**src/rtl/inv_transform_if.sv**
```systemverilog
// Request/result bundle for inv_transform: operands and start in, status and screen coordinates out.
// Handshake: start is a one-cycle request honoured only while busy=0; done pulses for exactly
// one cycle and x/y/sat_x/sat_y are valid from that cycle until the next done.
interface inv_transform_if #(
  parameter int CW = 13,
  parameter int XW = 11,
  parameter int YW = 10
);
  logic          start;
  logic [CW-1:0] cv_x;
  logic [CW-1:0] cv_y;
  logic [XW-1:0] t_width;
  logic [XW-1:0] t_height;
  logic          busy;
  logic          done;
  logic [XW-1:0] x;
  logic [YW-1:0] y;
  logic          sat_x;
  logic          sat_y;

  modport master (
    output start, cv_x, cv_y, t_width, t_height,
    input  busy, done, x, y, sat_x, sat_y
  );

  modport slave (
    input  start, cv_x, cv_y, t_width, t_height,
    output busy, done, x, y, sat_x, sat_y
  );
endinterface

```
**src/rtl/inv_transform.sv**
```systemverilog
// Maps a template-space point back to screen pixels: x = cv_x*SCREEN_W/t_width, y = cv_y*SCREEN_H/t_height,
// using one multiply cycle and two lockstep restoring dividers (one quotient bit per cycle).
module inv_transform #(
  parameter int SCREEN_W = 1024,
  parameter int SCREEN_H = 768,
  parameter int XW       = 11,
  parameter int YW       = 10,
  parameter int CW       = 13,
  parameter int PW       = CW + XW
) (
  input  logic         clk,
  input  logic         reset,
  inv_transform_if.slave bus,
  output logic [1:0]   dbg_state
);

  typedef enum logic [1:0] {IDLE = 2'd0, MUL = 2'd1, DIV = 2'd2, DONE = 2'd3} state_t;

  localparam int CNTW = $clog2(PW);
  localparam logic [PW-1:0] SW_K = PW'(SCREEN_W);
  localparam logic [PW-1:0] SH_K = PW'(SCREEN_H);
  localparam logic [PW-1:0] XMAX = PW'(SCREEN_W - 1);
  localparam logic [PW-1:0] YMAX = PW'(SCREEN_H - 1);

  state_t state, state_nxt;

  logic [CNTW-1:0] cnt;
  logic [CW-1:0]   cx_r, cy_r;
  logic [XW-1:0]   tw_r, th_r;
  logic [PW-1:0]   dx, dy, qx, qy;
  logic [XW:0]     rx, ry;

  logic [PW-1:0] px, py;
  logic [XW:0]   rx_sh, ry_sh, dvx, dvy, rx_nxt, ry_nxt;
  logic          x_ge, y_ge;
  logic [PW-1:0] qx_nxt, qy_nxt;
  logic          x_sat, y_sat;
  logic [XW-1:0] x_val;
  logic [YW-1:0] y_val;

  always_ff @(posedge clk) begin
    if (reset) state <= IDLE;
    else       state <= state_nxt;
  end

  always_comb begin
    state_nxt = state;
    case (state)
      IDLE:    if (bus.start) state_nxt = MUL;
      MUL:     state_nxt = DIV;
      DIV:     if (cnt == '0) state_nxt = DONE;
      DONE:    state_nxt = IDLE;
      default: state_nxt = IDLE;
    endcase
  end

  assign bus.busy  = (state != IDLE);
  assign bus.done  = (state == DONE);
  assign dbg_state = state;

  assign px = PW'(cx_r) * SW_K;
  assign py = PW'(cy_r) * SH_K;

  // The remainder's top bit can only be set with a zero divisor; forcing a subtract
  // then keeps the all-ones quotient that the saturation logic relies on.
  always_comb begin
    dvx    = {1'b0, tw_r};
    dvy    = {1'b0, th_r};
    rx_sh  = {rx[XW-1:0], dx[PW-1]};
    ry_sh  = {ry[XW-1:0], dy[PW-1]};
    x_ge   = rx[XW] | (rx_sh >= dvx);
    y_ge   = ry[XW] | (ry_sh >= dvy);
    rx_nxt = x_ge ? (rx_sh - dvx) : rx_sh;
    ry_nxt = y_ge ? (ry_sh - dvy) : ry_sh;
    qx_nxt = {qx[PW-2:0], x_ge};
    qy_nxt = {qy[PW-2:0], y_ge};
    x_sat  = (qx_nxt > XMAX) | (tw_r == '0);
    y_sat  = (qy_nxt > YMAX) | (th_r == '0);
    x_val  = x_sat ? XMAX[XW-1:0] : qx_nxt[XW-1:0];
    y_val  = y_sat ? YMAX[YW-1:0] : qy_nxt[YW-1:0];
  end

  always_ff @(posedge clk) begin
    if (reset) begin
      cnt       <= '0;
      cx_r      <= '0;
      cy_r      <= '0;
      tw_r      <= '0;
      th_r      <= '0;
      dx        <= '0;
      dy        <= '0;
      qx        <= '0;
      qy        <= '0;
      rx        <= '0;
      ry        <= '0;
      bus.x     <= '0;
      bus.y     <= '0;
      bus.sat_x <= 1'b0;
      bus.sat_y <= 1'b0;
    end else begin
      case (state)
        IDLE: begin
          if (bus.start) begin
            cx_r <= bus.cv_x;
            cy_r <= bus.cv_y;
            tw_r <= bus.t_width;
            th_r <= bus.t_height;
          end
        end
        MUL: begin
          dx  <= px;
          dy  <= py;
          qx  <= '0;
          qy  <= '0;
          rx  <= '0;
          ry  <= '0;
          cnt <= CNTW'(PW - 1);
        end
        DIV: begin
          dx  <= dx << 1;
          dy  <= dy << 1;
          rx  <= rx_nxt;
          ry  <= ry_nxt;
          qx  <= qx_nxt;
          qy  <= qy_nxt;
          cnt <= cnt - CNTW'(1);
          // Results are captured from the final quotient bit so they are valid during DONE.
          if (cnt == '0) begin
            bus.x     <= x_val;
            bus.y     <= y_val;
            bus.sat_x <= x_sat;
            bus.sat_y <= y_sat;
          end
        end
        default: ;
      endcase
    end
  end

endmodule

```
**src/flat_wrapper.sv**
```systemverilog
// flat-port wrapper written by rule: the top's interface ports become plain ports
module inv_transform_flat 
#(
  parameter int SCREEN_W = 1024,
  parameter int SCREEN_H = 768,
  parameter int XW       = 11,
  parameter int YW       = 10,
  parameter int CW       = 13,
  parameter int PW       = CW + XW
)
  (clk, reset, dbg_state, bus_start, bus_cv_x, bus_cv_y, bus_t_width, bus_t_height, bus_busy, bus_done, bus_x, bus_y, bus_sat_x, bus_sat_y);
  inv_transform_if #(.CW(CW), .XW(XW), .YW(YW)) bus_i ();
  input  logic clk;
  input  logic reset;
  output logic [1:0] dbg_state;
  input wire logic [$bits(bus_i.start)-1:0] bus_start;
  input wire logic [$bits(bus_i.cv_x)-1:0] bus_cv_x;
  input wire logic [$bits(bus_i.cv_y)-1:0] bus_cv_y;
  input wire logic [$bits(bus_i.t_width)-1:0] bus_t_width;
  input wire logic [$bits(bus_i.t_height)-1:0] bus_t_height;
  output wire logic [$bits(bus_i.busy)-1:0] bus_busy;
  output wire logic [$bits(bus_i.done)-1:0] bus_done;
  output wire logic [$bits(bus_i.x)-1:0] bus_x;
  output wire logic [$bits(bus_i.y)-1:0] bus_y;
  output wire logic [$bits(bus_i.sat_x)-1:0] bus_sat_x;
  output wire logic [$bits(bus_i.sat_y)-1:0] bus_sat_y;
  assign bus_i.start = bus_start;
  assign bus_i.cv_x = bus_cv_x;
  assign bus_i.cv_y = bus_cv_y;
  assign bus_i.t_width = bus_t_width;
  assign bus_i.t_height = bus_t_height;
  assign bus_busy = bus_i.busy;
  assign bus_done = bus_i.done;
  assign bus_x = bus_i.x;
  assign bus_y = bus_i.y;
  assign bus_sat_x = bus_i.sat_x;
  assign bus_sat_y = bus_i.sat_y;
  inv_transform #(.SCREEN_W(SCREEN_W), .SCREEN_H(SCREEN_H), .XW(XW), .YW(YW), .CW(CW), .PW(PW)) u_core (.clk(clk), .reset(reset), .bus(bus_i), .dbg_state(dbg_state));
endmodule
```
**config.mk**
```make
export PLATFORM = asap7
export DESIGN_NAME = inv_transform_flat
export DESIGN_NICKNAME = d
export VERILOG_FILES = /design/src/rtl/inv_transform_if.sv /design/src/rtl/inv_transform.sv /design/src/flat_wrapper.sv
export SDC_FILE = /design/constraint.sdc
export NUM_CORES = 1
export LEC_CHECK = 0
export BUFFER_PORTS_ARGS = -buffer_cell BUFx4_ASAP7_75t_R
export CORE_UTILIZATION = 45
export CORNER = TC
export CTS_CLUSTER_SIZE = 28
export DETAILED_ROUTE_END_ITERATION = 7
export PLACE_DENSITY_LB_ADDON = 0.3
export SLEW_MARGIN = 20
export SYNTH_ARGS = -nofsm -noshare
export SYNTH_HDL_FRONTEND = slang
export SYNTH_SLANG_ARGS = --single-unit
```
**constraint.sdc**
```tcl
# times in ps, capacitances in fF
create_clock -name clk -period 460 [get_ports clk]
set_clock_uncertainty 20 [all_clocks]
set_input_delay 23 -clock clk [delete_from_list [all_inputs] [get_ports clk]]
set_output_delay 23 -clock clk [all_outputs]
set_load 2 [all_outputs]
```
==> results of run 1 <==
## cells in the mapped netlist, types with 2 or more instances
cell and n:
AND2x2 49, AND3x1 31, AOI211x1 17, OR2x2 49, AOI21x1 23, OR3x1 28, OAI22x1 25, AOI22x1 3
OA211x2 89, OAI21x1 14, AO221x1 7, DFFHQNx1 177, BUFx2 81, OA21x2 75, AO32x1 10, AO22x1 13
NAND2x1 58, INVx1 115, NOR3x1 2, MAJx2 15, FAx1 2, AO21x1 137, BUFx3 5, OR4x1 7
OA22x2 3, BUFx6f 4, NOR2x1 21, XNOR2x2 37, XOR2x2 8, AND4x1 12, AND5x1 6
## stage by stage
step | area, sq um | hold slack, ps | utilization, %
detailed placement | 151 | 36.1 | 47.4
CTS | 171 | 0.0992 | 53.5
global placement | 151 | 35.5 | 47.4
floorplan | 145 | 22.4 | -
global route | 172 | 0.0145 | 53.9
finish | 172 | 3.66 | 53.9
## path summary, 6_finish.rpt
check	start	endpoint	slack, ps	cells after the start
setup / recovery	u_core.th_r[0]	u_core.ry[0]	37	10
hold / removal	bus_start	u_core.dbg_state[0]	4	5
setup reg to reg	u_core.th_r[0]	u_core.ry[0]	37	10
hold reg to reg	u_core.qx[0]	u_core.bus.x[1]	34	1
## metal layers
| layer | routed length [um] | part of all wire, % | GRT usage, % |
|---|---|---|---|
| M7 | 0 | 0 | 0 |
| M6 | 0 | 0 | 0 |
| M5 | 56 | 1.9 | 1.86 |
| M4 | 172 | 6.0 | 1.91 |
| M3 | 1440 | 50 | 18.3 |
| M2 | 1200 | 42 | 20.2 |
## flip-flops by register name, indices dropped and copies added, names as in the netlist
register,flops
u_core.tw_r,11
u_core.th_r,11
u_core.dx,14
u_core.bus.x,10
u_core.bus.sat_x,1
u_core.dbg_state,2
u_core.qx,23
u_core.dy,16
u_core.bus.sat_y,1
u_core.bus.y,10
u_core.qy,23
u_core.rx,12
u_core.cy_r,13
u_core.cx_r,13
u_core.cnt,5
u_core.ry,12
## power by group through the flow
stage	sequential, mW	clock [mW]	combinational, mW
3_5_place_dp	0.569	0	0.346
2_1_floorplan	0.554	0	0.322
3_3_place_gp	0.569	0	0.344
4_1_cts	0.552	0.428	0.376
6_report	0.551	0.425	0.380
5_1_grt	0.554	0.442	0.397
## what timing repair did
action | 4_1_cts | 5_1_grt
hold buffers | 162 | 19
setup buffers | 0 | 0
hold endpoints to repair | 84 | 19
## worst max-delay path, stage by stage, from the launching register on
cell and delay, ps:
DFFHQNx1 66, INVx1 23, AND2x2 27, FAx1 33
MAJx2 33, MAJx2 28, AO221x2 42, AND3x2 37
NOR3x2 38, OR3x1 38, AO32x1 30
## cell families after synthesis
kind of cell               Yosys count
AOI/OAI and AO/OA                  423
and+or+nand+nor                    265
buffers and inverters              208
DFF                                177
xor gates and xnor gates            46
adders and majority gates           17
other                                1
## placed cells by master (no fill, tap or decap), types with 6 or more instances in the layout
cell type	instances
OAI22x1	25
DFFHQNx1	175
AND3x1	31
OR4x1	7
AOI21x1	23
BUFx10	16
BUFx2	181
OA211x2	89
OAI21x1	14
AND4x1	12
AOI211x1	17
OR3x1	28
AO221x1	7
AO21x1	137
AND5x1	6
AO22x1	13
OR2x2	49
XOR2x2	8
OA21x2	75
NOR2x1	21
AO32x1	10
BUFx3	18
NAND2x1	58
XNOR2x2	37
AND2x2	49
MAJx2	15
BUFx4	77
INVx1	112
## cell type report
class | count | area share, %
timing repair buffer | 277 | 13.2
tie | 1 | 0.0254
clock inverter | 14 | 2.32
clock buffer | 18 | 2.21
inverter | 116 | 3.03
sequential | 177 | 30.0
tap | 132 | 2.23
multi-input combinational | 751 | 47.0
==> results.sh, run 1 <==
export IMPL_outcome="finished, final reports clean"
export IMPL_p_sw_mw=0.433
export IMPL_multi_input_area_sq_um=80.9
export IMPL_clockRootBuffer="BUFx4"
export IMPL_rsz0062_at_grt="false"
export IMPL_ys_types=45
export IMPL_setup_tns_ps=0
export IMPL_crit_path_end_kind="flop"
export IMPL_drc=0
export IMPL_power_density_nw_per_um2=7870
export IMPL_seqPwrFrac_pct=40.7
export IMPL_first_global_vias=9974
export IMPL_synth_xor_area_share_pct=5.09
export IMPL_syn_area_sq_um=145
export IMPL_ys_ff_latch=177
export IMPL_drive_above_1_share_pct=47.9
export IMPL_synth_seq_area_share_pct=35.6
export IMPL_htreeDepth=4
export IMPL_drt_iter0_drc=356
export IMPL_cts_tree="done"
export IMPL_yosys_top_cells_area="DFFHQNx1 36%, AO21x1 8.3%, OA211x2 7.2%"
export IMPL_p_sw_share_pct=32.0
export IMPL_async_flop_share_pct=0
export IMPL_rows=66
export IMPL_vias_per_cell=7.34
export IMPL_syn_inst=1137
export IMPL_die_height_um=20.0
export IMPL_gp_congestion=0.549
export IMPL_fin_crit_sh_pct=92.0
export IMPL_vias=10900
export IMPL_first_pass_iters=3
export IMPL_synthAdderAreaFrac_pct=1.64
export IMPL_combPwrFrac_pct=28.0
export IMPL_post_cts_resized=0
export IMPL_hold_violations=0
export IMPL_cts_sinks=177
export IMPL_synthSimpleGateAreaFrac_pct=16.5
export IMPL_yosysTopAreaCell="DFFHQNx1"
export IMPL_required_ps=520
export IMPL_ir_worst_vdd_v=0.00287
export IMPL_dp_slack_ps=46.2
export IMPL_seq_area_sq_um=51.6
export IMPL_numCtsBuffers=17
export IMPL_grt_max_degree=63
export IMPL_antenna_cells=0
export IMPL_dp_hpwl_um=1830
export IMPL_worstPathArrival_ps=484
export IMPL_placed_cells=1273
export IMPL_max_slew_margin_pct=56.6
export IMPL_synth_compound_area_share_pct=32.5
export IMPL_synth_ff_type="DFFHQNx1"
export IMPL_drv_slew=0
export IMPL_cts_buffer_depth=2
export IMPL_initial_core_util_pct=45.4
export IMPL_syn_avg_cell_area_sq_um=0.128
export IMPL_cp_start_kind="flop"
export IMPL_post_route_min_period_ps=423
export IMPL_yosys_warnings=1
export IMPL_synth_comb_area_leader="compound AO/OA/AOI/OAI gates"
export IMPL_routedWlPerCell_um=1.93
export IMPL_die_w_um=20.0
export IMPL_syn_nets=1190
export IMPL_clkTransAtPathRegs_ps=19
export IMPL_tightest_slew_ps=139
export IMPL_nFillCells=1588
export IMPL_die_area_sq_um=398
export IMPL_grt_overflow_total=0
export IMPL_finalPower_mw=1.36
export IMPL_synth_top_area_share_pct=35.6
export IMPL_area_growth_pct=18.8
export IMPL_nets=1394
export IMPL_grt_use_total_pct=8.74
export IMPL_final_cells=1486
export IMPL_path_class="reg2reg"
export IMPL_leakage_nw=161
export IMPL_routed_wl_um=2880
export IMPL_ant_nets=0
export IMPL_finalSetupViolCount=0
export IMPL_setup_slack_ps=36.7
export IMPL_port_buffers=76
export IMPL_clock_latency_ps=90
export IMPL_cap_violations=0
export IMPL_crit_fanout=14
export IMPL_core_area_sq_um=319
export IMPL_p_int_mw=0.922
export IMPL_grt_pass1_wl_um=4690
export IMPL_hp_class="in2reg"
export IMPL_io_pins=78
export IMPL_clkPwrFrac_pct=31.3
export IMPL_timing_fmax_ghz=2.36
No activity file was read; power rests on OpenSTA's default activity.
==> run 2, diff against run 1 <==
--- a/config.mk
+++ b/config.mk
@@ -5,12 +5,12 @@
 export SDC_FILE = /design/constraint.sdc
 export NUM_CORES = 1
 export LEC_CHECK = 0
-export BUFFER_PORTS_ARGS = -buffer_cell BUFx4_ASAP7_75t_R
+export BUFFER_PORTS_ARGS = -buffer_cell BUFx2_ASAP7_75t_R
 export CORE_UTILIZATION = 45
 export CORNER = TC
 export CTS_CLUSTER_SIZE = 28
 export DETAILED_ROUTE_END_ITERATION = 7
-export PLACE_DENSITY_LB_ADDON = 0.3
+export PLACE_DENSITY = 0.74
 export SLEW_MARGIN = 20
 export SYNTH_ARGS = -nofsm -noshare
 export SYNTH_HDL_FRONTEND = slang
==> results.sh, run 2 (same netlist as run 1, synthesis figures left out) <==
export IMPL_cts_tree="done"
export IMPL_hold_violations=0
export IMPL_routed_wl_um=2870
export IMPL_crit_path_end_kind="flop"
export IMPL_clock_latency_ps=88
export IMPL_post_route_min_period_ps=428
export IMPL_final_cells=1500
export IMPL_cts_setup_buffers=0
export IMPL_grt_overflow_total=0
export IMPL_cts_buffer_depth=2
export IMPL_die_height_um=20.0
export IMPL_rr_startpoint="u_core.th_r[0]"
export IMPL_grt_use_total_pct=8.83
export IMPL_finalSetupViolCount=0
export IMPL_required_ps=519
export IMPL_path_class="reg2reg"
export IMPL_final_cell_mix="272 x BUFx2, 175 x DFFHQNx1, 137 x AO21x1, 112 x INVx1, 89 x OA211x2"
export IMPL_routedWlPerCell_um=1.91
export IMPL_finalPower_mw=1.36
export IMPL_cp_start_kind="flop"
export IMPL_vias_per_cell=7.24
export IMPL_antenna_cells=0
export IMPL_gp_congestion=0.549
export IMPL_io_pins=78
export IMPL_max_slew_margin_pct=21.8
export IMPL_vias=10900
export IMPL_tightest_slew_ps=250
export IMPL_nFillCells=1568
export IMPL_cap_violations=0
export IMPL_dp_hpwl_um=1820
export IMPL_rows=66
export IMPL_worstPathArrival_ps=487
export IMPL_worst_r2r_cell_count=10
export IMPL_drc=0
export IMPL_initial_core_util_pct=45.4
export IMPL_clockRootBuffer="BUFx4"
export IMPL_timing_fmax_ghz=2.34
export IMPL_crit_path_start="u_core.th_r[0]"
export IMPL_htreeDepth=4
export IMPL_setup_tns_ps=0
export IMPL_r2r_end="u_core.ry[4]"
export IMPL_first_global_vias=10200
export IMPL_final_common_cell="BUFx2"
export IMPL_outcome="finished, final reports clean"
export IMPL_reg_top3="u_core.qx: 23 flops, u_core.qy: 23 flops, u_core.dy: 16 flops"
export IMPL_rsz0062_at_grt="false"
export IMPL_clkTransAtPathRegs_ps=23
export IMPL_crit_fanout=14
export IMPL_area_growth_pct=18.1
export IMPL_leakage_nw=157
export IMPL_power_density_nw_per_um2=7940
export IMPL_grt_pass1_wl_um=4730
export IMPL_die_area_sq_um=398
export IMPL_die_w_um=20.0
export IMPL_fin_crit_sh_pct=93.1
export IMPL_fin_util_pct=53.6
export IMPL_nets=1408
export IMPL_port_buffers=76
export IMPL_core_area_sq_um=319
export IMPL_first_pass_iters=4
export IMPL_grt_max_degree=72
export IMPL_numCtsBuffers=17
export IMPL_r2r_slack_ps=32
export IMPL_worstSetupEndpoint="u_core.ry[4]"
export IMPL_hp_class="in2reg"
export IMPL_drv_slew=0
export IMPL_placed_cells=1272
export IMPL_drive_above_1_share_pct=48.4
export IMPL_ir_worst_vdd_v=0.00289
export IMPL_cts_sinks=177
export IMPL_ant_nets=0
export IMPL_drt_iter0_drc=215
-- run 2: cell types whose count changed in the layout (fill, tap and decap cells not counted), sizes merged --
cell	change
CKINVDC	+1
BUF	+14
INV	-1
-- run 2: metal layers --
layer	routed length [um]	GRT usage, %	up-vias
M1	-	-	4394
M2	1140	20.1	5940
M3	1460	18.7	472
M4	204	1.80	60
M5	63	2.04	0
M6	0	0	0
M7	0	0	-
-- run 2: layout make-up --
cell class	instances	area (sq um)	area share [%]
Timing Repair Buffer	291	21.5	12.5
Clock buffer	18	3.81	2.22
Tap cell	132	3.85	2.25
Clock inverter	14	4.30	2.51
Sequential cell	177	51.6	30.1
Multi-Input combinational cell	751	80.9	47.3
Tie cell	1	0.0437	0.0255
Inverter	116	5.22	3.05
-- run 2: how the worst min path moves through the flow --
stage                      start         endpoint  slack (ps)  cells past startpoint
floorplan            bus_cv_x[0]   u_core.cx_r[0]          22                      1
global placement    u_core.qx[4]  u_core.bus.x[5]          35                      1
detailed placement  u_core.qx[4]  u_core.bus.x[5]          36                      1
CTS                        reset     u_core.rx[4]           8                      5
global route         bus_cv_y[3]   u_core.cy_r[3]           6                      6
finish               bus_cv_x[9]   u_core.cx_r[9]          11                      6
-- run 2: metrics by stage --
step	cell area (sq um)	hold WS (ps)	setup slack, ps
after floorplan	145	22.4	58.6
after global placement	149	35.3	49.9
after detailed placement	149	36.0	43.3
after CTS	171	7.89	37.4
after global routing	171	5.53	22.9
final	171	11.3	32.0
-- run 2: worst max-delay path: stages, from the launching register on --
cell      delay, ps
DFFHQNx1         67
INVx1            24
AND2x2           27
FAx1             32
MAJx2            33
MAJx2            28
AO221x2          43
AND3x2           38
NOR3x2           37
OR3x1            39
AO32x1           30
-- run 2: where the power goes --
group / leakage, nW / switching (mW) / internal, mW
clock: 8.84 / 0.228 / 0.206
sequential: 39.5 / 0.0420 / 0.510
combinational: 109 / 0.170 / 0.204
-- run 2: timing repair --
action / CTS / global route
endpoints found under the hold margin: 62 / 0
resized for setup: 0 / 0
endpoints found under the setup margin: 0 / 0
hold buffers: 196 / 0
==> run 3, diff against run 2 <==
--- a/config.mk
+++ b/config.mk
@@ -5,6 +5,7 @@
 export SDC_FILE = /design/constraint.sdc
 export NUM_CORES = 1
 export LEC_CHECK = 0
+export ABC_AREA = 1
 export BUFFER_PORTS_ARGS = -buffer_cell BUFx2_ASAP7_75t_R
 export CORE_UTILIZATION = 45
 export CORNER = TC
==> results.sh, run 3 <==
export IMPL_ys_types=38
export IMPL_die_area_sq_um=405
export IMPL_synth_top_area_share_pct=34.9
export IMPL_power_density_nw_per_um2=8790
export IMPL_fin_crit_sh_pct=87.3
export IMPL_ant_nets=0
export IMPL_drv_slew=0
export IMPL_vias_per_cell=6.56
export IMPL_finalSetupViolCount=0
export IMPL_worstSetupEndpoint="u_core.ry[8]"
export IMPL_first_global_vias=9789
export IMPL_die_height_um=20.1
export IMPL_crit_slowest_cell="DFFHQNx1"
export IMPL_grt_overflow_total=0
export IMPL_nFillCells=1650
export IMPL_cts_tree="done"
export IMPL_numCtsBuffers=17
export IMPL_clockRootBuffer="BUFx4"
export IMPL_place_area_sq_um=154
export IMPL_cts_hold_buf=147
export IMPL_syn_nets=1255
export IMPL_post_route_min_period_ps=401
export IMPL_grt_use_total_pct=8.13
export IMPL_hp_class="in2reg"
export IMPL_reg_top3="u_core.qx: 23 flops, u_core.qy: 23 flops, u_core.dy: 16 flops"
export IMPL_path_class="reg2reg"
export IMPL_initial_core_util_pct=45.9
export IMPL_io_pins=78
export IMPL_timing_fmax_ghz=2.49
export IMPL_syn_avg_cell_area_sq_um=0.123
export IMPL_crit_path_frequent_cell="AOI21x1"
export IMPL_grt_pass1_wl_um=4400
export IMPL_ir_worst_vdd_v=0.00411
export IMPL_crit_fanout=12
export IMPL_die_w_um=20.1
export IMPL_nets=1452
export IMPL_cts_sinks=177
export IMPL_ys_ff_latch=177
export IMPL_crit_chain="INVx1 > NOR2x1 > FAx1 > AOI21x1 > NOR2x1 > NOR3x1 > BUFx6f > AOI21x1 > OAI21x1 > AOI21x1"
export IMPL_rsz0062_at_grt="false"
export IMPL_clkTransAtPathRegs_ps=19
export IMPL_tightest_slew_ps=162
export IMPL_port_buffers=76
export IMPL_cp_start_kind="flop"
export IMPL_first_pass_iters=3
export IMPL_multi_input_area_sq_um=81.8
export IMPL_grt_max_degree=98
export IMPL_yosysTopAreaCell="DFFHQNx1"
export IMPL_holdWs_ps=4.29
export IMPL_synth_most_common_cell="INVx1"
export IMPL_cts_setup_buffers=0
export IMPL_finalPower_mw=1.51
export IMPL_max_slew_margin_pct=49.5
export IMPL_rows=66
export IMPL_synth_seq_area_share_pct=34.9
export IMPL_drive_above_1_share_pct=36.1
export IMPL_post_cts_resized=0
export IMPL_vias=10100
export IMPL_core_area_sq_um=322
export IMPL_worst_r2r_cell_count=10
export IMPL_drt_iter0_drc=185
export IMPL_routedWlPerCell_um=1.68
export IMPL_setup_tns_ps=0
export IMPL_cp_slowest_stage_delay_ps=57
export IMPL_final_cell_mix="228 x BUFx2, 189 x INVx1, 177 x DFFHQNx1, 110 x NAND2x1, 99 x AOI21x1"
export IMPL_gp_congestion=0.521
export IMPL_cts_buffer_depth=2
export IMPL_async_flop_share_pct=0
export IMPL_r2r_end="u_core.ry[8]"
export IMPL_rr_startpoint="u_core.dy[23]"
export IMPL_synthTopCellsByCount="191 x INVx1, 177 x DFFHQNx1, 110 x NAND2x1, 99 x AOI21x1, 86 x NOR2x1"
export IMPL_stdcell_area_sq_um=172
export IMPL_synth_ff_type="DFFHQNx1"
export IMPL_final_common_cell="BUFx2"
export IMPL_htreeDepth=4
export IMPL_hold_violations=0
export IMPL_crit_path_start="u_core.dy[23]"
export IMPL_routed_wl_um=2600
export IMPL_r2r_slack_ps=59
export IMPL_crit_path_end_kind="flop"
export IMPL_area_growth_pct=16.1
export IMPL_leakage_nw=156
export IMPL_dp_hpwl_um=1770
export IMPL_syn_area_sq_um=148
export IMPL_cap_violations=0
export IMPL_yosys_top_cells_area="DFFHQNx1 35%, AOI21x1 7.8%, NAND2x1 6.5%"
export IMPL_syn_inst=1202
export IMPL_antenna_cells=0
export IMPL_worstPathArrival_ps=449
export IMPL_outcome="finished, final reports clean"
export IMPL_required_ps=507
export IMPL_yosys_warnings=1
export IMPL_seq_area_sq_um=51.6
export IMPL_drc=0
export IMPL_clock_latency_ps=87
run 3: logic make-up after synthesis:
logic type / after synthesis / synth area share, %
other cells: 1 / 0.0296
fa+ha+maj: 4 / 0.454
compound gates: 365 / 28.3
flops: 177 / 34.9
simple gates: 335 / 21.1
xor+xnor: 50 / 5.46
buf+inv: 270 / 9.69
run 3: per-stage QoR:
| step | setup WS [ps] | cells | util [%] |
|---|---|---|---|
| final | 58.6 | 1544 | 53.2 |
| after global routing | 42.1 | 1544 | 53.2 |
| after CTS | 60.1 | 1539 | 53.0 |
| after detailed placement | 67.0 | 1360 | 47.7 |
| after global placement | 74.4 | 1360 | 47.7 |
| after floorplan | 113 | 1202 | - |
run 3: final cells by class:
cell class | count | area share, %
Multi-Input combinational cell | 754 | 47.7
Sequential cell | 177 | 30.1
Timing Repair Buffer | 242 | 10.9
Inverter | 206 | 5.41
Clock buffer | 24 | 3.05
Tap cell | 132 | 2.24
Clock inverter | 8 | 0.637
Tie cell | 1 | 0.0255
run 3: where the power goes:
group | internal [mW] | leakage, nW | switching, mW
clock network | 0.251 | 9.07 | 0.185
registers | 0.515 | 39.2 | 0.0353
logic | 0.218 | 108 | 0.305
total | 0.984 | 156 | 0.525
run 3: metal layers:
| layer | GRT usage (%) | wire [um] | vias to the layer above |
|---|---|---|---|
| M1 | - | - | 4281 |
| M2 | 18.1 | 1060 | 5434 |
| M3 | 17.2 | 1310 | 348 |
| M4 | 2.09 | 167 | 63 |
| M5 | 2.02 | 59 | 0 |
| M6 | 0 | 0 | 0 |
| M7 | 0 | 0 | - |
run 3: worst max-delay path: cells and delay by family, from the launching register on:
kind	cells	cell delay, ps
AO/OA/AOI/OAI	4	84
buffers and inverters	2	65
AND/OR/NAND/NOR	3	96
adder cells (fa/ha/maj)	1	55
flip-flops	1	57
run 3: worst min path at each step:
stage	start	endpoint	slack, ps	cells after the start
2_1_floorplan	bus_start	u_core.dbg_state[0]	27	2
3_3_place_gp	u_core.qy[4]	u_core.bus.y[5]	32	1
3_5_place_dp	u_core.qy[6]	u_core.bus.y[7]	32	1
4_1_cts	reset	u_core.ry[9]	0.3	4
5_1_grt	bus_cv_x[9]	u_core.cx_r[9]	0.1	6
6_report	bus_t_height[2]	u_core.th_r[2]	4	6
